This design was run with modified .lib files in place of the original ASAP7 PDK's. Gate delays, capacitances and power were changed (see the excerpt below), so these are not the results of the original ASAP7. The PDK's .lef, .gds and wire RC files are unchanged.

[config.mk]
export PLATFORM = asap7
export DESIGN_NAME = toy_bus_dpipe_ack_slice
export DESIGN_NICKNAME = d
export VERILOG_FILES = /design/src/rtl/toy_bus_ack_pkg.sv /design/src/rtl/toy_bus_CmnFifoMem.sv /design/src/rtl/toy_bus_dpipe_ack_slice.sv
export SDC_FILE = /design/constraint.sdc
export NUM_CORES = 1
export LEC_CHECK = 0
export BUFFER_PORTS_ARGS = -buffer_cell BUFx2_ASAP7_75t_R
export CORE_UTILIZATION = 63
export CORNER = WC
export DETAILED_ROUTE_END_ITERATION = 8
export PLACE_DENSITY = 0.94
export SKIP_LAST_GASP = 1
export SLEW_MARGIN = 10
export SYNTH_ARGS = -nofsm -noshare
export SYNTH_HDL_FRONTEND = slang
export SYNTH_SLANG_ARGS = --single-unit
export TNS_END_PERCENT = 100
export WC_NLDM_LIB_FILES = /design/modified/asap7sc7p5t_AO_RVT_SS_nldm_211120.lib /design/modified/asap7sc7p5t_INVBUF_RVT_SS_nldm_220122.lib /design/modified/asap7sc7p5t_OA_RVT_SS_nldm_211120.lib /design/modified/asap7sc7p5t_SIMPLE_RVT_SS_nldm_211120.lib /design/modified/asap7sc7p5t_SEQ_RVT_SS_nldm_220123.lib
[constraint.sdc]
# times in ps, capacitances in fF
create_clock -name clk -period 1080 [get_ports clk]
set_input_delay 54 -clock clk [delete_from_list [all_inputs] [get_ports clk]]
set_output_delay 54 -clock clk [all_outputs]
set_load 1 [all_outputs]
[src/rtl/toy_bus_ack_pkg.sv]
// Shared ack-network widths and packed payload type, common to the arbiter,
// pipe slice and decoder nodes.
package toy_bus_ack_pkg;

    localparam int OPCODE_W   = 1;
    localparam int DATA_W     = 256;
    localparam int SIDEBAND_W = 32;
    localparam int ID_W       = 4;
    localparam int ACK_PLD_W  = OPCODE_W + DATA_W + SIDEBAND_W + 2 * ID_W;

    typedef struct packed {
        logic [OPCODE_W-1:0]   opcode;
        logic [DATA_W-1:0]     data;
        logic [SIDEBAND_W-1:0] sideband;
        logic [ID_W-1:0]       src_id;
        logic [ID_W-1:0]       tgt_id;
    } ack_pld_t;

    function automatic ack_pld_t pack_ack(
        input logic [OPCODE_W-1:0]   opcode,
        input logic [DATA_W-1:0]     data,
        input logic [SIDEBAND_W-1:0] sideband,
        input logic [ID_W-1:0]       src_id,
        input logic [ID_W-1:0]       tgt_id
    );
        ack_pld_t p;
        p.opcode   = opcode;
        p.data     = data;
        p.sideband = sideband;
        p.src_id   = src_id;
        p.tgt_id   = tgt_id;
        return p;
    endfunction

endpackage

[src/rtl/toy_bus_CmnFifoMem.sv]
// DEPTH x W register-array storage: synchronous write, combinational read.
// Entries reset to zero so the head payload is defined out of reset.
module toy_bus_CmnFifoMem #(
    parameter int DEPTH = 2,
    parameter int W     = 8,
    parameter int AW    = $clog2(DEPTH)
) (
    input  logic          clk,
    input  logic          rst_n,
    input  logic          wr_en,
    input  logic [AW-1:0] wr_addr,
    input  logic [W-1:0]  wr_data,
    input  logic [AW-1:0] rd_addr,
    output logic [W-1:0]  rd_data
);

    logic [DEPTH-1:0][W-1:0] mem;

    always_ff @(posedge clk or negedge rst_n) begin
        if (!rst_n) begin
            mem <= '0;
        end else if (wr_en) begin
            mem[wr_addr] <= wr_data;
        end
    end

    assign rd_data = mem[rd_addr];

endmodule

[src/rtl/toy_bus_dpipe_ack_slice.sv]
// Registered FIFO slice after an ack arbiter node; cuts the vld/rdy and payload
// timing path. Optional stall counter under TOY_BUS_ACK_PIPE_PERF_EN.
module toy_bus_dpipe_ack_slice
    import toy_bus_ack_pkg::*;
#(
    parameter int DEPTH = 2
) (
    input  logic                  clk,
    input  logic                  rst_n,
    input  logic                  in0_vld,
    output logic                  in0_rdy,
    input  logic [OPCODE_W-1:0]   in0_opcode,
    input  logic [DATA_W-1:0]     in0_data,
    input  logic [SIDEBAND_W-1:0] in0_sideband,
    input  logic [ID_W-1:0]       in0_src_id,
    input  logic [ID_W-1:0]       in0_tgt_id,
    output logic                  out0_vld,
    input  logic                  out0_rdy,
    output logic [OPCODE_W-1:0]   out0_opcode,
    output logic [DATA_W-1:0]     out0_data,
    output logic [SIDEBAND_W-1:0] out0_sideband,
    output logic [ID_W-1:0]       out0_src_id,
    output logic [ID_W-1:0]       out0_tgt_id
`ifdef TOY_BUS_ACK_PIPE_PERF_EN
    ,
    output logic [31:0]           stall_cnt
`endif
);

    localparam int AW = $clog2(DEPTH);
    localparam int PW = AW + 1;

    logic [PW-1:0] wr_ptr, rd_ptr;
    logic          full, empty, push, pop;
    ack_pld_t      wr_pld, rd_pld;

    // Extra pointer MSB distinguishes full from empty when the low bits match.
    assign empty = (wr_ptr == rd_ptr);
    assign full  = (wr_ptr[PW-1] != rd_ptr[PW-1]) && (wr_ptr[AW-1:0] == rd_ptr[AW-1:0]);

    // Flags come only from registers, so out0_rdy never reaches in0_rdy.
    assign in0_rdy  = ~full;
    assign out0_vld = ~empty;
    assign push     = in0_vld && ~full;
    assign pop      = ~empty && out0_rdy;

    always_ff @(posedge clk or negedge rst_n) begin
        if (!rst_n) begin
            wr_ptr <= '0;
            rd_ptr <= '0;
        end else begin
            if (push) wr_ptr <= wr_ptr + PW'(1);
            if (pop)  rd_ptr <= rd_ptr + PW'(1);
        end
    end

    assign wr_pld = pack_ack(in0_opcode, in0_data, in0_sideband, in0_src_id, in0_tgt_id);

    toy_bus_CmnFifoMem #(
        .DEPTH (DEPTH),
        .W     (ACK_PLD_W),
        .AW    (AW)
    ) u_mem (
        .clk     (clk),
        .rst_n   (rst_n),
        .wr_en   (push),
        .wr_addr (wr_ptr[AW-1:0]),
        .wr_data (wr_pld),
        .rd_addr (rd_ptr[AW-1:0]),
        .rd_data (rd_pld)
    );

    assign out0_opcode   = rd_pld.opcode;
    assign out0_data     = rd_pld.data;
    assign out0_sideband = rd_pld.sideband;
    assign out0_src_id   = rd_pld.src_id;
    assign out0_tgt_id   = rd_pld.tgt_id;

`ifdef TOY_BUS_ACK_PIPE_PERF_EN
    always_ff @(posedge clk or negedge rst_n) begin
        if (!rst_n) begin
            stall_cnt <= '0;
        end else if (out0_vld && !out0_rdy && (stall_cnt != 32'hFFFF_FFFF)) begin
            stall_cnt <= stall_cnt + 32'd1;
        end
    end
`endif

endmodule

[asap7_excerpts/config.mk]
# Some lines of asap7/config.mk
# The design's config.mk overrides what is set with ?=.
export DONT_USE_CELLS          = *x1p*_ASAP7* *xp*_ASAP7*
export DONT_USE_CELLS          += SDF* ICG*
export IO_PLACER_H             ?= M4
export IO_PLACER_V             ?= M5
export MIN_ROUTING_LAYER       ?= M2
export MIN_CLK_ROUTING_LAYER   ?= M4
export MAX_ROUTING_LAYER       ?= M7
[asap7_excerpts/tech.lef]
# Some lines of asap7/lef/asap7_tech_1x_201209.lef
LAYER M1
  TYPE ROUTING ;
  DIRECTION VERTICAL ;
  PITCH 0.036 ;
  WIDTH 0.018 ;
END M1
LAYER M2
  TYPE ROUTING ;
  DIRECTION HORIZONTAL ;
  WIDTH 0.018 ;
  PITCH 0.045 0.036 ;
END M2
LAYER M3
  TYPE ROUTING ;
  DIRECTION VERTICAL ;
  PITCH 0.036 ;
  WIDTH 0.018 ;
END M3
LAYER M4
  TYPE ROUTING ;
  DIRECTION HORIZONTAL ;
  PITCH 0.048 ;
  WIDTH 0.024 ;
END M4
LAYER M5
  TYPE ROUTING ;
  DIRECTION VERTICAL ;
  PITCH 0.048 ;
  WIDTH 0.024 ;
END M5
LAYER M6
  TYPE ROUTING ;
  DIRECTION HORIZONTAL ;
  PITCH 0.064 ;
  WIDTH 0.032 ;
END M6
LAYER M7
  TYPE ROUTING ;
  DIRECTION VERTICAL ;
  PITCH 0.064 ;
  WIDTH 0.032 ;
  TYPE ROUTING ;
  DIRECTION VERTICAL ;
END M7
# Some lines of asap7/lef/asap7sc7p5t_28_R_1x_220121a.lef
SITE asap7sc7p5t
  CLASS CORE ;
  SIZE 0.054 BY 0.270 ;
END asap7sc7p5t
[asap7_excerpts/setRC.tcl]
# Some lines of asap7/setRC.tcl
# kohm/um and fF/um, for estimates until the routed wires are extracted.
set_layer_rc -layer M2 -resistance 4.62311E-02 -capacitance 1.84542E-01
set_layer_rc -layer M3 -resistance 3.63251E-02 -capacitance 1.53955E-01
set_layer_rc -layer M4 -resistance 2.03083E-02 -capacitance 1.89434E-01
set_layer_rc -layer M5 -resistance 1.93005E-02 -capacitance 1.71593E-01
set_layer_rc -layer M6 -resistance 1.18619E-02 -capacitance 1.76146E-01
set_layer_rc -layer M7 -resistance 1.25311E-02 -capacitance 1.47030E-01
set_wire_rc -signal -resistance 3.23151E-02 -capacitance 1.73323E-01
set_wire_rc -clock -resistance 5.13971E-02 -capacitance 1.44549E-01
[asap7_excerpts/modified/cells.lib]
/* Modified .lib (not the original ASAP7 values) */
/* An excerpt, not the whole library; the values are the modified ones that the flow read. It holds,
   for a selection of cell families, the type with the most total area after synthesis (run 1). Some
   cells of the worst setup path after synthesis (run 1) are included. Delay tables are given for
   some arcs of that path, cut to the rows and columns near its slews and loads. Where several
   tables fit an arc's edges, the slowest sets its delay; tables that set no delay on this path are
   left out. Further tables are examples, with their first few index points only. Units and nominal
   conditions, the same in each file, are given once. Other cells, attributes and tables are
   omitted. */
/* /design/modified/asap7sc7p5t_AO_RVT_SS_nldm_211120.lib (modified) */
library (asap7sc7p5t_AO_RVT_SS_nldm_211120) {
  delay_model : table_lookup;
  capacitive_load_unit (1,ff);
  leakage_power_unit : "1pW";
  time_unit : "1ps";
  voltage_unit : "1V";
  nom_voltage : 0.63;
  lu_table_template (delay_template_7x7_x1) {
    variable_1 : input_net_transition;
    variable_2 : total_output_net_capacitance;
  }
  cell (AO211x2_ASAP7_75t_R) {
    area : 0.23328;
    pin (Y) {
      direction : output;
      function : "(A1 * A2) + (B) + (C)";
      max_capacitance : 92.16;
      timing () {
        related_pin : "A2";
        timing_sense : positive_unate;
        timing_type : combinational;
        cell_rise (delay_template_7x7_x1) {
          index_1 ("20, 40");
          index_2 ("2.88, 5.76");
          values ( \
            "55.8398, 68.0586", \
            "61.8939, 74.008" \
          );
        }
      }
    }
    pin (A1) {
      direction : input;
      capacitance : 0.700142;
    }
    pin (A2) {
      direction : input;
      capacitance : 0.659002;
    }
    pin (B) {
      direction : input;
      capacitance : 0.637442;
    }
    pin (C) {
      direction : input;
      capacitance : 0.670415;
    }
  }
  cell (AO22x1_ASAP7_75t_R) {
    area : 0.13122;
    leakage_power () {
      value : 921.173;
    }
    pin (Y) {
      direction : output;
      function : "(A1 * A2) + (B1 * B2)";
      max_capacitance : 46.08;
      timing () {
        related_pin : "A2";
        timing_sense : positive_unate;
        timing_type : combinational;
        when : "(A1 * !B1 * B2)";
        cell_rise (delay_template_7x7_x1) {
          index_1 ("20, 40");
          index_2 ("0.72, 1.44");
          values ( \
            "41.5636, 48.1631", \
            "49.0992, 55.7143" \
          );
        }
      }
    }
    pin (A1) {
      direction : input;
      capacitance : 0.288354;
    }
    pin (A2) {
      direction : input;
      capacitance : 0.315964;
    }
    pin (B1) {
      direction : input;
      capacitance : 0.306942;
    }
    pin (B2) {
      direction : input;
      capacitance : 0.328166;
    }
  }
}
/* /design/modified/asap7sc7p5t_INVBUF_RVT_SS_nldm_220122.lib (modified) */
library (asap7sc7p5t_INVBUF_RVT_SS_nldm_211120) {
  lu_table_template (delay_template_7x7_x1) {
    variable_1 : input_net_transition;
    variable_2 : total_output_net_capacitance;
  }
  power_lut_template (power_template_7x7_x1) {
    variable_1 : input_transition_time;
    variable_2 : total_output_net_capacitance;
  }
  cell (BUFx2_ASAP7_75t_R) {
    area : 0.0729;
    leakage_power () {
      value : 1527.58;
    }
    pin (Y) {
      direction : output;
      function : "A";
      max_capacitance : 92.16;
      timing () {
        related_pin : "A";
        timing_sense : positive_unate;
        timing_type : combinational;
        cell_rise (delay_template_7x7_x1) {
          index_1 ("20, 40");
          index_2 ("2.88, 5.76");
          values ( \
            "43.6113, 55.6015", \
            "52.0749, 64.0763" \
          );
        }
      }
      internal_power () {
        related_pin : "A";
        rise_power (power_template_7x7_x1) {
          index_1 ("5, 10, 20");
          index_2 ("1.44, 2.88");
          values ( \
            "0.12461, 0.130286", \
            "0.122887, 0.128373", \
            "0.119097, 0.123745" \
          );
        }
      }
    }
    pin (A) {
      direction : input;
      capacitance : 0.38494;
    }
  }
  cell (BUFx3_ASAP7_75t_R) {
    area : 0.08748;
    pin (Y) {
      direction : output;
      function : "A";
      max_capacitance : 92.16;
      timing () {
        related_pin : "A";
        timing_sense : positive_unate;
        timing_type : combinational;
        cell_rise (delay_template_7x7_x1) {
          index_1 ("10, 20, 40, 80");
          index_2 ("1.44, 2.88, 5.76");
          values ( \
            "28.9972, 33.6582, 41.9713", \
            "33.6574, 38.2876, 46.5892", \
            "41.9723, 46.6557, 54.92", \
            "54.0025, 58.8792, 67.3618" \
          );
        }
      }
    }
    pin (A) {
      direction : input;
      capacitance : 0.446657;
    }
  }
  cell (BUFx6f_ASAP7_75t_R) {
    area : 0.1458;
    pin (Y) {
      direction : output;
      function : "A";
      max_capacitance : 184.32;
      timing () {
        related_pin : "A";
        timing_sense : positive_unate;
        timing_type : combinational;
        cell_fall (delay_template_7x7_x1) {
          index_1 ("20, 40, 80");
          index_2 ("2.88, 5.76, 11.52");
          values ( \
            "35.7222, 39.9187, 46.9192", \
            "44.2541, 48.4793, 55.4431", \
            "56.8177, 61.3605, 68.7399" \
          );
        }
      }
    }
    pin (A) {
      direction : input;
      capacitance : 0.850622;
    }
  }
  cell (INVx1_ASAP7_75t_R) {
    area : 0.04374;
    leakage_power () {
      value : 636.442;
    }
    pin (Y) {
      direction : output;
      function : "!A";
      max_capacitance : 46.08;
      timing () {
        related_pin : "A";
        timing_sense : negative_unate;
        timing_type : combinational;
        cell_rise (delay_template_7x7_x1) {
          index_1 ("5, 10, 20");
          index_2 ("0.72, 1.44");
          values ( \
            "14.7053, 21.6425", \
            "17.3241, 24.3091", \
            "22.5108, 29.6426" \
          );
        }
      }
    }
    pin (A) {
      direction : input;
      capacitance : 0.416712;
    }
  }
}
/* /design/modified/asap7sc7p5t_OA_RVT_SS_nldm_211120.lib (modified) */
library (asap7sc7p5t_OA_RVT_SS_nldm_211120) {
  lu_table_template (delay_template_7x7_x1) {
    variable_1 : input_net_transition;
    variable_2 : total_output_net_capacitance;
  }
  cell (OAI22x1_ASAP7_75t_R) {
    area : 0.1458;
    leakage_power () {
      value : 1228.66;
    }
    pin (Y) {
      direction : output;
      function : "(!A1 * !A2) + (!B1 * !B2)";
      max_capacitance : 46.08;
      timing () {
        related_pin : "A1";
        timing_sense : negative_unate;
        timing_type : combinational;
        cell_rise (delay_template_7x7_x1) {
          index_1 ("5, 10");
          index_2 ("0.72, 1.44");
          values ( \
            "21.7899, 28.533", \
            "23.4783, 30.2947" \
          );
        }
      }
    }
    pin (A1) {
      direction : input;
      capacitance : 0.710189;
    }
    pin (A2) {
      direction : input;
      capacitance : 0.809849;
    }
    pin (B1) {
      direction : input;
      capacitance : 0.648125;
    }
    pin (B2) {
      direction : input;
      capacitance : 0.747698;
    }
  }
}
/* /design/modified/asap7sc7p5t_SIMPLE_RVT_SS_nldm_211120.lib (modified) */
library (asap7sc7p5t_SIMPLE_RVT_SS_nldm_211120) {
  lu_table_template (delay_template_7x7_x1) {
    variable_1 : input_net_transition;
    variable_2 : total_output_net_capacitance;
  }
  power_lut_template (power_template_7x7_x1) {
    variable_1 : input_transition_time;
    variable_2 : total_output_net_capacitance;
  }
  cell (AND3x1_ASAP7_75t_R) {
    area : 0.08748;
    leakage_power () {
      value : 1522.88;
    }
    pin (Y) {
      direction : output;
      function : "(A * B * C)";
      max_capacitance : 46.08;
      timing () {
        related_pin : "A";
        timing_sense : positive_unate;
        timing_type : combinational;
        cell_rise (delay_template_7x7_x1) {
          index_1 ("5, 10");
          index_2 ("0.72, 1.44, 2.88");
          values ( \
            "42.3955, 50.1079, 63.4877", \
            "43.9958, 51.6627, 65.0808" \
          );
        }
      }
    }
    pin (A) {
      direction : input;
      capacitance : 0.554155;
    }
    pin (B) {
      direction : input;
      capacitance : 0.516244;
    }
    pin (C) {
      direction : input;
      capacitance : 0.515446;
    }
  }
  cell (NAND2x1_ASAP7_75t_R) {
    area : 0.08748;
    leakage_power () {
      value : 1050.5;
    }
    pin (Y) {
      direction : output;
      function : "(!A) + (!B)";
      max_capacitance : 46.08;
      timing () {
        related_pin : "A";
        timing_sense : negative_unate;
        timing_type : combinational;
        cell_rise (delay_template_7x7_x1) {
          index_1 ("5, 10, 20");
          index_2 ("0.72, 1.44, 2.88");
          values ( \
            "19.0212, 25.0526, 36.8612", \
            "21.1105, 27.1937, 39.0513", \
            "25.606, 31.6522, 43.5102" \
          );
        }
      }
      internal_power () {
        related_pin : "B";
        rise_power (power_template_7x7_x1) {
          index_1 ("5, 10, 20");
          index_2 ("0.72, 1.44, 2.88");
          values ( \
            "0.0929004, 0.0958062, 0.09792", \
            "0.089085, 0.0927234, 0.0952434", \
            "0.0861222, 0.0880848, 0.0917586" \
          );
        }
      }
    }
    pin (A) {
      direction : input;
      capacitance : 0.841658;
    }
    pin (B) {
      direction : input;
      capacitance : 0.841244;
    }
  }
  cell (OR4x1_ASAP7_75t_R) {
    area : 0.10206;
    leakage_power () {
      value : 712.736;
    }
    pin (Y) {
      direction : output;
      function : "(A) + (B) + (C) + (D)";
      max_capacitance : 46.08;
      timing () {
        related_pin : "A";
        timing_sense : positive_unate;
        timing_type : combinational;
        cell_rise (delay_template_7x7_x1) {
          index_1 ("5, 10, 20");
          index_2 ("0.72, 1.44");
          values ( \
            "23.9732, 30.0417", \
            "26.3036, 32.3733", \
            "30.7007, 36.783" \
          );
        }
      }
    }
    pin (A) {
      direction : input;
      capacitance : 0.565068;
    }
    pin (B) {
      direction : input;
      capacitance : 0.520078;
    }
    pin (C) {
      direction : input;
      capacitance : 0.51597;
    }
    pin (D) {
      direction : input;
      capacitance : 0.535445;
    }
  }
  cell (TIEHIx1_ASAP7_75t_R) {
    area : 0.04374;
    leakage_power () {
      value : 0.789964;
    }
    pin (H) {
      direction : output;
      function : "1";
    }
  }
  cell (XNOR2x2_ASAP7_75t_R) {
    area : 0.16038;
    leakage_power () {
      value : 2295.97;
    }
    pin (Y) {
      direction : output;
      function : "(A * B) + (!A * !B)";
      max_capacitance : 92.16;
    }
    pin (A) {
      direction : input;
      capacitance : 0.965344;
    }
    pin (B) {
      direction : input;
      capacitance : 0.918906;
    }
  }
  cell (XOR2x2_ASAP7_75t_R) {
    area : 0.16038;
    pin (Y) {
      direction : output;
      function : "(A * !B) + (!A * B)";
      max_capacitance : 92.16;
      timing () {
        related_pin : "A";
        timing_sense : negative_unate;
        timing_type : combinational;
        when : "B";
        cell_rise (delay_template_7x7_x1) {
          index_1 ("10, 20, 40");
          index_2 ("2.88, 5.76");
          values ( \
            "58.4352, 69.3908", \
            "62.0168, 72.9736", \
            "68.5143, 79.4681" \
          );
        }
      }
    }
    pin (A) {
      direction : input;
      capacitance : 0.906563;
    }
    pin (B) {
      direction : input;
      capacitance : 0.964237;
    }
  }
}
/* /design/modified/asap7sc7p5t_SEQ_RVT_SS_nldm_220123.lib (modified) */
library (asap7sc7p5t_SEQ_RVT_SS_nldm_220123) {
  lu_table_template (delay_template_7x7) {
    variable_1 : input_net_transition;
    variable_2 : total_output_net_capacitance;
  }
  power_lut_template (passive_power_template_7x1) {
    variable_1 : input_transition_time;
  }
  cell (DFFASRHQNx1_ASAP7_75t_R) {
    area : 0.37908;
    leakage_power () {
      value : 2763.03;
    }
    pin (QN) {
      direction : output;
      function : "IQN";
      max_capacitance : 46.08;
      timing () {
        related_pin : "CLK";
        timing_sense : non_unate;
        timing_type : rising_edge;
        cell_fall (delay_template_7x7) {
          index_1 ("5, 10, 20");
          index_2 ("0.72, 1.44");
          values ( \
            "77.9349, 87.0074", \
            "79.7121, 88.8051", \
            "83.3026, 92.3728" \
          );
        }
      }
    }
    pin (CLK) {
      direction : input;
      capacitance : 0.399263;
      internal_power () {
        when : "(!D * !RESETN * !SETN * !QN)";
        rise_power (passive_power_template_7x1) {
          index_1 ("5, 10");
          values ( \
            "0.159201, 0.158022" \
          );
        }
      }
    }
    pin (D) {
      direction : input;
      capacitance : 0.485586;
    }
    pin (RESETN) {
      direction : input;
      capacitance : 0.647703;
    }
    pin (SETN) {
      direction : input;
      capacitance : 0.944297;
    }
    ff (IQN,IQNN) {
      clear : "!SETN";
      clocked_on : "CLK";
      next_state : "!D";
      preset : "!RESETN";
    }
  }
}
(results with the modified .lib)
* Yosys cells after proc, flatten, opt, wreduce, memory -nomap -nowiden *
Cells that the tools add are included.

cells by class
  add/subtract/negate cells = 2
  $lt $le $gt $ge = 3
  equal/unequal tests = 3
  muxes and demuxes = 5
  bitwise operators = 2
  reduce and logical (&&, ||, !) cells = 4

operator list
  cell                                                                   count
  297-bit two-way mux                                                    3
  594-bit bitwise mux                                                    1
  297-bit demux with 1-bit select                                        1
  2-bit by 1-bit adder with 2-bit output (second input constant)         2
  1-bit logical AND                                                      4
  1-bit by 2-bit < comparator with 1-bit output (second input constant)  2
  2-bit equality test                                                    1
  1-bit NOT                                                              2
  1-bit equality test                                                    1
  1-bit greater-or-equal comparator (second input constant)              1
  1-bit != test                                                          1

storage, ports and cells
  flip-flop bits (word level) = 598
  output and inout bits = 299
  logic and storage cells = 23

* Logic depth before layout (Yosys ltp) *
Gate-level depths: netlist (run 1).

  depth in word-level cells = 5
  mapped depth = 8
  mapped depth without buffers = 3

* By module *
Synthesis (run 1) repeated with hierarchy kept, for this count alone.

second synthesis, totals
  cell total of the unflattened synthesis = 3236
  area, all modules = 455.173 um2

by module, submodules not included
  module                   times used  cells an instance  area an instance (um2)
  toy_bus_CmnFifoMem       1           3203               450.332
  toy_bus_dpipe_ack_slice  1           33                 4.841

* Worst setup path before layout (run 1) *
OpenSTA, ideal clock, no wires.

  kind = register to register
  start point = register rd_ptr[1]
  end point = register u_mem.mem[333] (netlist bit)
  arrival = 424.6 ps
  slack = 622.8 ps
  stages on the path, launching flop included = 8
  path buffers = 4
  period minus slack after synthesis = 457.2 ps
  path through = DFFASRHQNx1 -> BUFx6f -> XOR2x2 -> AO211x2 -> BUFx3 -> BUFx2 -> AO22x1 -> BUFx3

on the way
  longest elaborated chain between the ends = 4

RTL lines
  what                             line                           text
  from (decl)                      toy_bus_dpipe_ack_slice.sv:33  logic [PW-1:0] wr_ptr, rd_ptr;
  from (signal assigned)           toy_bus_dpipe_ack_slice.sv:53  if (pop) rd_ptr <= rd_ptr + PW'(1);
  1-bit != test                    toy_bus_dpipe_ack_slice.sv:39  assign full = (wr_ptr[PW-1] != rd_ptr[PW-1]) && (wr_ptr[AW-1:0] == rd_ptr[AW-1:0]);
  1-bit logical AND                toy_bus_dpipe_ack_slice.sv:39
  1-bit NOT                        toy_bus_dpipe_ack_slice.sv:44  assign push = in0_vld && ~full;
  1-bit logical AND                toy_bus_dpipe_ack_slice.sv:44
  to (signal, indexed assignment)  toy_bus_CmnFifoMem.sv:23       mem[wr_addr] <= wr_data;
  to (decl)                        toy_bus_CmnFifoMem.sv:17       logic [DEPTH-1:0][W-1:0] mem;

No other way between the ends.
A chain may end at the register's enable or synchronous reset.

* Worst setup path after layout (run 1) *
  start point = register rd_ptr[0]
  end point = output port out0_data[101]

on the way
  longest elaborated chain between the ends = 2

RTL lines
  what                                                     line                           text
  297-bit two-way mux (implied by the code) (2 in series)  toy_bus_CmnFifoMem.sv:27       assign rd_data = mem[rd_addr];
  to (decl)                                                toy_bus_dpipe_ack_slice.sv:20  output logic [DATA_W-1:0] out0_data,

No other way between the ends. The select of a mux whose other input is x is not followed.

* Cells and area after synthesis (run 1), for the excerpt's cell types *
instances and area
  cell                           count  area of all instances (um2)
  DFFASRHQNx1                    598    226.690
  NAND2x1                        596    52.138
  BUFx2                          624    45.490
  OAI22x1                        297    43.303
  AO22x1                         296    38.841
  AND3x1                         300    26.244
  BUFx3                          232    20.295
  INVx1                          301    13.166
  BUFx6f                         7      1.021
  OR4x1                          4      0.408
  XNOR2x2                        2      0.321
  AO211x2                        1      0.233
  XOR2x2                         1      0.160
  TIEHIx1                        1      0.044
  types not in the excerpt (11)  337    38.068
  total                          3597   506.422

* Worst setup path after synthesis (run 1), arc by arc *
OpenSTA, ideal clock, no wires.

start of the path
  kind = register to register
  clock arrival at the launching flip-flop = 0.0 ps

arc by arc
  cell         pins       edges         input slew (ps)  fanout  load capacitance (fF)  cell delay (ps)  output arrival (ps)
  DFFASRHQNx1  CLK -> QN  rise -> fall  0.0              1       0.85                   77.8             77.8
  BUFx6f       A -> Y     fall -> fall  35.7             5       3.84                   43.8             121.6
  XOR2x2       A -> Y     fall -> rise  17.8             5       3.18                   62.4             184.0
  AO211x2      A2 -> Y    rise -> rise  34.3             10      4.03                   65.0             249.0
  BUFx3        A -> Y     rise -> rise  44.9             10      3.85                   51.0             300.0
  BUFx2        A -> Y     rise -> rise  31.5             10      3.14                   49.5             349.5
  AO22x1       A2 -> Y    rise -> rise  35.3             1       0.45                   44.8             394.4
  BUFx3        A -> Y     rise -> rise  19.2             1       0.49                   30.2             424.6

end of the path
  arrival = 424.6 ps
  data required time = 1047.4 ps
  slack = 622.8 ps

(results with the modified .lib)
==> results of run 1 <==
[kinds of logic (layout without fill, tap and decap cells)]
| logic type | count (synthesis) | after routing | share of synthesized area |
|---|---|---|---|
| compound gates | 899 | 899 | 0.2244 |
| xor+xnor | 3 | 3 | 0.0009501 |
| buf+inv | 1193 | 1659 | 0.1708 |
| flops | 598 | 598 | 0.4476 |
| other cells | 1 | 598 | 0.00008637 |
| simple gates | 903 | 903 | 0.1561 |
[flip-flops by register name, summed over array words and instances (netlist names)]
register	flops
rd_ptr	2
wr_ptr	2
u_mem.mem	594
[area by class of cell]
class,instances,area [um2]
Clock buffer,47,13.03
Tie cell,598,26.16
Inverter,302,13.27
Clock inverter,24,2.318
Sequential cell,598,226.7
Timing Repair Buffer,1286,99.48
Fill cell,2552,212.8
Tap cell,261,7.611
Multi-Input combinational cell,1805,193.2
[tightest hold or removal path, cell delays in order]
cell	delay (ps)
BUFx2	28
BUFx2	34
BUFx2	38
NAND2x1	25
OAI22x1	22
[final timing paths]
kind / end / slack [ps] / cells past startpoint
max: out0_data[101] / 129 / 7
min: u_mem.mem[132]$_DFFE_PN0P_ / 9 / 5
max reg2reg: u_mem.mem[138]$_DFFE_PN0P_ / 286 / 6
min reg2reg: u_mem.mem[240]$_DFFE_PN0P_ / 86 / 1
max in group asynchronous: u_mem.mem[317]$_DFFE_PN0P_ / 787 / 5
min in group asynchronous: u_mem.mem[61]$_DFFE_PN0P_ / 13 / 4
[power groups by stage]
stage | registers [W] | clock network, W | logic, W
after floorplan | 0.000771 | 0 | 0.00131
after global placement | 0.000790 | 0 | 0.00128
after detailed placement | 0.000796 | 0 | 0.00130
after CTS | 0.000788 | 0.000354 | 0.00133
after global routing | 0.000808 | 0.000370 | 0.00144
final | 0.000800 | 0.000359 | 0.00139
[cell usage after synthesis]
| library cell | instances |
|---|---|
| BUFx4f | 6 |
| OA211x2 | 1 |
| AOI211x1 | 1 |
| BUFx6f | 7 |
| AO22x1 | 296 |
| BUFx12f | 22 |
| OA21x2 | 299 |
| NAND2x1 | 596 |
| OR4x1 | 4 |
| AOI22x1 | 1 |
| OAI22x1 | 297 |
| XNOR2x2 | 2 |
| AND2x2 | 3 |
| AO211x2 | 1 |
| INVx1 | 301 |
| XOR2x2 | 1 |
| AOI21x1 | 1 |
| BUFx2 | 624 |
| AO21x1 | 1 |
| DFFASRHQNx1 | 598 |
| OAI21x1 | 1 |
| INVx2 | 1 |
| TIEHIx1 | 1 |
| AND3x1 | 300 |
| BUFx3 | 232 |
[repair_timing]
action,CTS,global route
gates resized for setup,0,0
endpoints found under the hold margin,760,1
hold buffers,615,1
endpoints found under the setup margin,0,0
[metrics by stage]
stage / util / hold slack (ps) / cell area [um2] / worst slack [ps] / cells
final: 0.7322 / 8.890 / 581.7 / 128.6 / 4921
after detailed placement: 0.6555 / 73.30 / 520.8 / 319.0 / 4232
after CTS: 0.7313 / 0.03203 / 581.0 / 167.7 / 4918
after global placement: 0.6555 / 73.31 / 520.8 / 324.0 / 4232
after global routing: 0.7322 / 1.414 / 581.7 / 113.7 / 4921
after floorplan: - / 26.60 / 532.5 / 622.8 / 4194
[routing by layer]
| metal | vias up | wire length [um] | global-route usage |
|---|---|---|---|
| M3 | 5245 | 6829 | 0.3551 |
| M2 | 20570 | 3365 | 0.3614 |
| M4 | 683 | 2425 | 0.05347 |
| M1 | 12900 | - | - |
| M5 | 6 | 732 | 0.05544 |
| M7 | - | 0 | 0 |
| M6 | 0 | 6 | 0.0007412 |
==> flow_metrics.tcl, run 1 <==
set metrics [dict create \
    drt_iter0_markers 1382 \
    slowest_stage "BUFx6f" \
    area_delta_synth_final_pct 14.87 \
    timing.fmax_ghz 1.051 \
    htreeDepth 2 \
    tightest_slew_ps 302.3 \
    synth_area_um2 506.4 \
    reg2reg_from "wr_ptr[0]$_DFFE_PN0P_" \
    cts_buffer_depth 3 \
    ys_warn_count 1 \
    synth_area_leader_cell "DFFASRHQNx1" \
    hold_viol 0 \
    yosysUniqueCellTypes 25 \
    drc_errors 0 \
    worstSetupEndpointType "output pin" \
    cts_buffers 40 \
    fp.coreArea_um2 794.6 \
    critPathMaxStageDelay_ps 153 \
    io_buffers 599 \
    cp.required_ps 1026 \
    first_pass_iters 4 \
    gp_congestion 0.5962 \
    grt_max_degree 99 \
    layout_common_cells "BUFx2 (1,213), DFFASRHQNx1 (598), TIEHIx1 (598), NAND2x1 (596)" \
    cts_sinks 598 \
    final_common_cell "BUFx2" \
    pwr-share-comb 0.545 \
    drive_above_1_share 0.3575 \
    crit_family "buffers and inverters" \
    cts-root-buf "BUFx8" \
    slew_headroom 0.05533 \
    fp.dieH_um 30.35 \
    cp.arrival_ps 897 \
    grt_pass1_vias 35580 \
    startpoint_type "flop" \
    p_per_area_nw_per_um2 4379 \
    cap_violations 0 \
    critPathBufInv 5 \
    yosysTopAreaCellShare 0.4476 \
    drt_wl_total_um 13360 \
    synth_seq_cells 598 \
    p_int_w 0.001424 \
    synth.area.top_cells "DFFASRHQNx1 (45%), NAND2x1 (10%), BUFx2 (9.0%), OAI22x1 (8.6%), AO22x1 (7.7%)" \
    die_area_um2 921.2 \
    synthCells 3597 \
    clkSlewWorstSetupHoldPaths_ps 32 \
    num_rows 104 \
    io_pins 600 \
    peakVddDrop_uv 2188 \
    grt_pass1_wl_um 20150 \
    cp-startpoint "rd_ptr[0]$_DFFE_PN0P_" \
    rsz0062_at_grt "false" \
    initial_core_util 0.6374 \
    p_seq_frac 0.314 \
    layout.nets 4932 \
    cp_common_cell "BUFx6f" \
    clockPowerShare 0.141 \
    cts_tree "done" \
    wl_per_cell_um 2.714 \
    final-setup-viol-count 0 \
    slew_violations 0 \
    dr_total_vias 39400 \
    dp_hpwl_um 7495 \
    vias_per_cell 8.007 \
    power.net_switching_w 0.001120 \
    setup_tns_ps 0 \
    fin_crit_ps 951.4 \
    gr-usage-all-layers 0.1682 \
    period_share 0.8810 \
    min_path_type "in2reg" \
    skew_ps 13.89 \
    status "complete, no violations" \
    power_w 0.002548 \
    critical_path_class "reg2out" \
    crit_path_max_fanout 87 \
    fp.dieW_um 30.35 \
    syn_area_per_cell_um2 0.1408 \
    p_sw_frac 0.4394 \
    cp_cell_sequence "BUFx6f -> BUFx6f -> BUFx6f -> BUFx16f -> NAND2x1 -> OA21x2 -> BUFx2" \
    ys_seq_area_frac 0.4476 \
    leakagePower_nw 3728 \
    final_antenna_net_count 0 \
    grt_overflow 0 \
    post-cts-setup-buffers 0 \
    worstHoldStart "in0_data[92]" \
    num_antenna_cells 0 \
    clk_latency_ps 162 \
]
No activity file was read; power rests on OpenSTA's default activity.
==> run 2: changes to the inputs <==
--- a/config.mk
+++ b/config.mk
@@ -5,9 +5,10 @@
 export SDC_FILE = /design/constraint.sdc
 export NUM_CORES = 1
 export LEC_CHECK = 0
-export BUFFER_PORTS_ARGS = -buffer_cell BUFx2_ASAP7_75t_R
+export BUFFER_PORTS_ARGS = -buffer_cell BUFx3_ASAP7_75t_R
 export CORE_UTILIZATION = 63
 export CORNER = WC
+export CTS_CLUSTER_SIZE = 30
 export DETAILED_ROUTE_END_ITERATION = 8
 export PLACE_DENSITY = 0.94
 export SKIP_LAST_GASP = 1
(results with the modified .lib)
==> run 2 against run 1 <==
Compared with the run above:
- the run now ends with max-slew violations unresolved
- highest routed layer unchanged
- cell count rose by 1.0%
- clock power up 3%
- clock-buffer cell count increased by 5
- global-route usage is 0.41 points higher
- die area did not move
- largest power group unchanged
- first-iteration DRC count shrank 10%
- worst setup slack got worse by 2.0 ps
- flip-flop and latch count unchanged
- wire length grew 2.6%
- fmax down 0.21%
- critical path depth down 2
- register-to-register slack got worse by 17 ps
==> flow_metrics.tcl, run 2 (same netlist as run 1, synthesis figures left out) <==
set metrics [dict create \
    status "finished with violations" \
    violations "max-slew violations" \
    vias_per_cell 8.009 \
    io_pins 600 \
    slew_violations 25 \
    critPathMaxStageDelay_ps 140 \
    p_per_area_nw_per_um2 4444 \
    cp.required_ps 1026 \
    gp_congestion 0.5843 \
    min_path_type "in2reg" \
    drt_iter0_markers 1243 \
    top_register "u_mem.mem" \
    cp.arrival_ps 899 \
    num_antenna_cells 0 \
    final-setup-viol-count 0 \
    gr-usage-all-layers 0.1722 \
    reg2reg_from "wr_ptr[0]$_DFFE_PN0P_" \
    tightest_slew_ps 327.8 \
    hold_depth 5 \
    largest_register_ffs 594 \
    dp_hpwl_um 7595 \
    post-cts-setup-buffers 0 \
    cts_sinks 598 \
    hold_path_end "u_mem.mem[33]$_DFFE_PN0P_" \
    critical_path_class "reg2out" \
    cts-root-buf "BUFx8" \
    rsz0062_at_grt "false" \
    grt_pass1_vias 35720 \
    rrSetupSlack_ps 270 \
    grt-busiest-layer "M2" \
    num_rows 104 \
    fp.dieH_um 30.35 \
    ctsResizeCount 0 \
    slew_headroom -0.02432 \
    grt_overflow 0 \
    fin_crit_ps 953.5 \
    dpl_worst_slack_ps 348.7 \
    initial_core_util 0.6374 \
    power.net_switching_w 0.001130 \
    p_int_w 0.001504 \
    final_antenna_net_count 0 \
    use_m4 0.05961 \
    cap_violations 0 \
    slowest_stage "BUFx6f" \
    peakVddDrop_uv 2016 \
    drive_above_1_share 0.3645 \
    cts_buffer_depth 3 \
    cp_cell_sequence "BUFx6f -> BUFx6f -> BUFx6f -> OA21x2 -> BUFx3" \
    worstHoldStart "in0_sideband[25]" \
    timing.fmax_ghz 1.049 \
    pwr-share-comb 0.555 \
    htreeDepth 2 \
    clockPowerShare 0.140 \
    dr_total_vias 39820 \
    hold_viol 0 \
    drc_errors 0 \
    period_share 0.8828 \
    setup_ws_ps 126.5 \
    layout.nets 4985 \
    placed_area_um2 528.4 \
    grt_use_m2 0.3710 \
    rr_endpoint "u_mem.mem[109]$_DFFE_PN0P_" \
    final_common_cell "BUFx2" \
    cp_common_cell "BUFx6f" \
    leakagePower_nw 3993 \
    startpoint_type "flop" \
    m3_usage 0.3641 \
    fp.coreArea_um2 794.6 \
    fp.dieW_um 30.35 \
    skew_ps 17.88 \
    worstSetupEndpointType "output pin" \
    drt_wl_total_um 13710 \
    p_seq_frac 0.304 \
    clk_latency_ps 166 \
    reg2reg_depth 7 \
    grt_pass1_wl_um 20510 \
    p_sw_frac 0.4283 \
    layout_common_cells "BUFx2 (679), DFFASRHQNx1 (598), TIEHIx1 (598), BUFx3 (597), NAND2x1 (596)" \
    crit_path_max_fanout 80 \
    reg_top3 "u_mem.mem (594), rd_ptr (2), wr_ptr (2)" \
    cts_tree "done" \
    die_area_um2 921.2 \
    wl_per_cell_um 2.758 \
    io_buffers 599 \
    first_pass_iters 6 \
    clkSlewWorstSetupHoldPaths_ps 25 \
    grt_max_degree 110 \
    finalInstanceArea_um2 593.5 \
    cts_buffers 41 \
    setup_tns_ps 0 \
    area_delta_synth_final_pct 17.20 \
]
run 2: cell types whose count changed in the layout (fill, tap and decap cells not counted):
cell / before / now
BUFx2: 1213 / 679
INVx4: 8 / 5
BUFx12: 0 / 2
INVx11: 0 / 1
BUFx6f: 69 / 60
INVx3: 6 / 3
CKINVDCx8: 2 / 1
BUFx3: 0 / 597
BUFx8: 7 / 5
BUFx4: 6 / 9
run 2: metal layers:
layer,wire [um],part of all wire
M2,3479,0.25
M3,7010,0.51
M4,2515,0.18
M5,700,0.051
M6,4,0.00029
M7,0,0
run 2: worst max-delay path by stage:
stage                                      from                         end  slack, ps  cells after the start
after floorplan           rd_ptr[1]$_DFFE_PN0P_  u_mem.mem[333]$_DFFE_PN0P_        623                      7
after global placement    wr_ptr[0]$_DFFE_PN0P_  u_mem.mem[119]$_DFFE_PN0P_        357                      6
after detailed placement  wr_ptr[0]$_DFFE_PN0P_   u_mem.mem[96]$_DFFE_PN0P_        349                      6
after CTS                 rd_ptr[0]$_DFFE_PN0P_               out0_data[29]        189                      5
after global routing      rd_ptr[0]$_DFFE_PN0P_               out0_data[86]        120                      5
final                     rd_ptr[0]$_DFFE_PN0P_               out0_data[76]        127                      5
run 2: critical path, delay by kind of cell, from the launching register on:
family	cells	cell delay [ps]
buffers and inverters	4	402
AOI/OAI and AO/OA	1	104
DFF	1	91
run 2: timing repair:
item / 4_1_cts / 5_1_grt
endpoints found under the setup margin: 0 / 0
hold buffers: 671 / 8
hold endpoints to repair: 916 / 8
run 2: stage by stage:
stage | hold WS, ps | util | instances | power, W
3_3_place_gp | 72.87 | 0.6650 | 4223 | 0.002137
6_report | 8.541 | 0.7470 | 4972 | 0.002637
5_1_grt | 0.2904 | 0.7470 | 4972 | 0.002705
4_1_cts | 0.1228 | 0.7463 | 4964 | 0.002560
3_5_place_dp | 73.05 | 0.6650 | 4223 | 0.002161
2_1_floorplan | 26.60 | - | 4194 | 0.002084
run 2: power groups by stage:
stage | clock, W | combinational (W) | sequential, W
after detailed placement | 0 | 0.00136 | 0.000796
after global placement | 0 | 0.00135 | 0.000790
after floorplan | 0 | 0.00131 | 0.000771
final | 0.000370 | 0.00146 | 0.000803
after global routing | 0.000381 | 0.00151 | 0.000810
after CTS | 0.000366 | 0.00141 | 0.000789
run 2: layout make-up:
| type | instances | area (um2) |
|---|---|---|
| Multi-Input combinational cell | 1805 | 193.2 |
| Timing Repair Buffer | 1338 | 110.9 |
| Tie cell | 598 | 26.16 |
| Clock inverter | 18 | 1.706 |
| Fill cell | 2448 | 201.0 |
| Clock buffer | 52 | 13.98 |
| Sequential cell | 598 | 226.7 |
| Inverter | 302 | 13.27 |
| Tap cell | 261 | 7.611 |
==> run 3: changes to the inputs <==
--- a/config.mk
+++ b/config.mk
@@ -6,7 +6,9 @@
 export NUM_CORES = 1
 export LEC_CHECK = 0
 export BUFFER_PORTS_ARGS = -buffer_cell BUFx3_ASAP7_75t_R
-export CORE_UTILIZATION = 63
+export CELL_PAD_IN_SITES_DETAIL_PLACEMENT = 1
+export CELL_PAD_IN_SITES_GLOBAL_PLACEMENT = 1
+export CORE_UTILIZATION = 50
 export CORNER = WC
 export CTS_CLUSTER_SIZE = 30
 export DETAILED_ROUTE_END_ITERATION = 8
(results with the modified .lib)
==> run 3 against run 2 <==
Compared with the run above:
- the run now ends clean
- total power up 4.1%
- fmax increased by 1.6%
- register-to-register slack lost 20 ps
- sequential power increased by 0.7%
- flip-flop and latch count unchanged
- clock skew down 3.2 ps
- clock-buffer cell count grew 3
- die area grew 24%
- critical path type unchanged
==> flow_metrics.tcl, run 3 (same netlist as run 1, synthesis figures left out) <==
set metrics [dict create \
    final_antenna_net_count 0 \
    cts_tree "done" \
    initial_core_util 0.5049 \
    min_path_type "in2reg" \
    rrSetupSlack_ps 250 \
    final-setup-viol-count 0 \
    route.m4.wl_um 2325 \
    timing.fmax_ghz 1.066 \
    cts_sinks 598 \
    dp_hpwl_um 8517 \
    cts_buffers 42 \
    cap_violations 0 \
    htreeDepth 2 \
    fp.coreArea_um2 1003 \
    grt_max_degree 91 \
    p_per_area_nw_per_um2 4514 \
    drt_iter0_markers 1023 \
    cts-root-buf "BUFx8" \
    crit_family "buffers and inverters" \
    io_pins 600 \
    wl_per_cell_um 3.272 \
    hold_viol 0 \
    vias_per_cell 8.036 \
    drive_above_1_share 0.3862 \
    setup_tns_ps 0 \
    period_share 0.8689 \
    startpoint_type "flop" \
    dr_total_vias 41550 \
    critPathMaxStageDelay_ps 132 \
    top_register "u_mem.mem" \
    drt_wl_total_um 16920 \
    slew_headroom 0.1358 \
    fp.dieW_um 33.83 \
    cp_common_cell "BUFx6f" \
    dpl_worst_slack_ps 365.5 \
    m3_length_um 9128 \
    rsz0062_at_grt "false" \
    cp.depth 5 \
    final_common_cell "BUFx2" \
    layout_common_cells "BUFx2 (830), DFFASRHQNx1 (598), TIEHIx1 (598), BUFx3 (597), NAND2x1 (596)" \
    slowest_stage "BUFx6f" \
    post-cts-setup-buffers 0 \
    die_area_um2 1144 \
    wl_m2_um 4733 \
    clk_latency_ps 169 \
    critPathBufInv 4 \
    num_rows 117 \
    area_delta_synth_final_pct 20.08 \
    io_buffers 599 \
    status "complete, no violations" \
    setup_ws_ps 141.6 \
    gr-usage-all-layers 0.1707 \
    reg2reg_depth 7 \
    grt_overflow 0 \
    layout.nets 5147 \
    holdBufCountCts 826 \
    num_antenna_cells 0 \
    leakagePower_nw 4197 \
    largest_register_ffs 594 \
    reg2reg_from "wr_ptr[0]$_DFFE_PN0P_" \
    first_pass_iters 6 \
    crit_path_max_fanout 80 \
    drc_errors 0 \
    hold_depth 4 \
    grt_pass1_vias 38280 \
    cp_cell_sequence "BUFx6f -> BUFx6f -> BUFx6f -> OA21x2 -> BUFx3" \
    cp-startpoint "rd_ptr[0]$_DFFE_PN0P_" \
    grt_pass1_wl_um 24530 \
    rr_endpoint "u_mem.mem[177]$_DFFE_PN0P_" \
    gp_congestion 0.5618 \
    fin_crit_ps 938.4 \
    cp.required_ps 1026 \
    skew_ps 14.68 \
    cts_buffer_depth 3 \
    worstSetupEndpointType "output pin" \
    tightest_slew_ps 276.5 \
    reg_top3 "u_mem.mem (594), rd_ptr (2), wr_ptr (2)" \
    cp.arrival_ps 884 \
    critical_path_class "reg2out" \
    peakVddDrop_uv 2212 \
    critPathCapture "out0_data[133]" \
    slew_violations 0 \
    clkSlewWorstSetupHoldPaths_ps 25 \
    fp.dieH_um 33.83 \
]
run 3: cell types whose count changed in the layout (fill, tap and decap cells not counted):
cell / change
BUFx6f: +9
INVx4: +2
CKINVDCx8: +1
BUFx4: +1
INVx3: +1
BUFx16f: +2
INVx11: -1
BUFx8: +1
BUFx2: +151
run 3: worst min-delay path by stage:
stage,start,to
after global routing,in0_data[46],u_mem.mem[86]$_DFFE_PN0P_
after detailed placement,rst_n,u_mem.mem[191]$_DFFE_PN0P_
after floorplan,rst_n,rd_ptr[0]$_DFFE_PN0P_
final,out0_rdy,rd_ptr[0]$_DFFE_PN0P_
after CTS,in0_data[11],u_mem.mem[51]$_DFFE_PN0P_
after global placement,rst_n,u_mem.mem[191]$_DFFE_PN0P_
run 3: worst reg2reg max path, delay by kind of cell, from the launching register on:
family,cells,stage delay (ps)
flip-flops,1,130
AND/OR/NAND/NOR,2,153
AO/OA/AOI/OAI,1,36
buffers and inverters,4,462
run 3: area by class of cell:
cell class	count	area, um2
Tap cell	293	8.544
Tie cell	598	26.16
Fill cell	7028	395.0
Inverter	302	13.27
Multi-Input combinational cell	1805	193.2
Clock buffer	55	14.73
Sequential cell	598	226.7
Clock inverter	21	2.085
Timing Repair Buffer	1499	123.4
run 3: per-layer routing:
layer  track usage  vias to the layer above  part of all wire
M3          0.3881                     4492              0.54
M2          0.3497                    23110              0.28
M1               -                    13330                 -
M7               0                        -                 0
M6               0                        0           0.00012
M5         0.04261                        4             0.043
M4         0.04888                      618              0.14
run 3: where the power goes:
part	switching, W	leakage [nW]	internal, W	total, W
logic	0.000874	2960	0.000666	0.00154
clock network	0.000185	280	0.000208	0.000393
registers	0.000149	956	0.000659	0.000809
total	0.00121	4200	0.00153	0.00275
run 3: through the flow:
step	total power [W]	utilization	hold WS [ps]	std cells	instance area (um2)
floorplan	0.002084	-	26.60	4194	532.5
global placement	0.002166	0.5290	80.19	4264	530.6
detailed placement	0.002197	0.5290	80.68	4264	530.6
CTS	0.002635	0.6059	0.001860	5166	607.7
global route	0.002816	0.6062	0.02463	5171	608.1
finish	0.002745	0.6062	8.603	5171	608.1
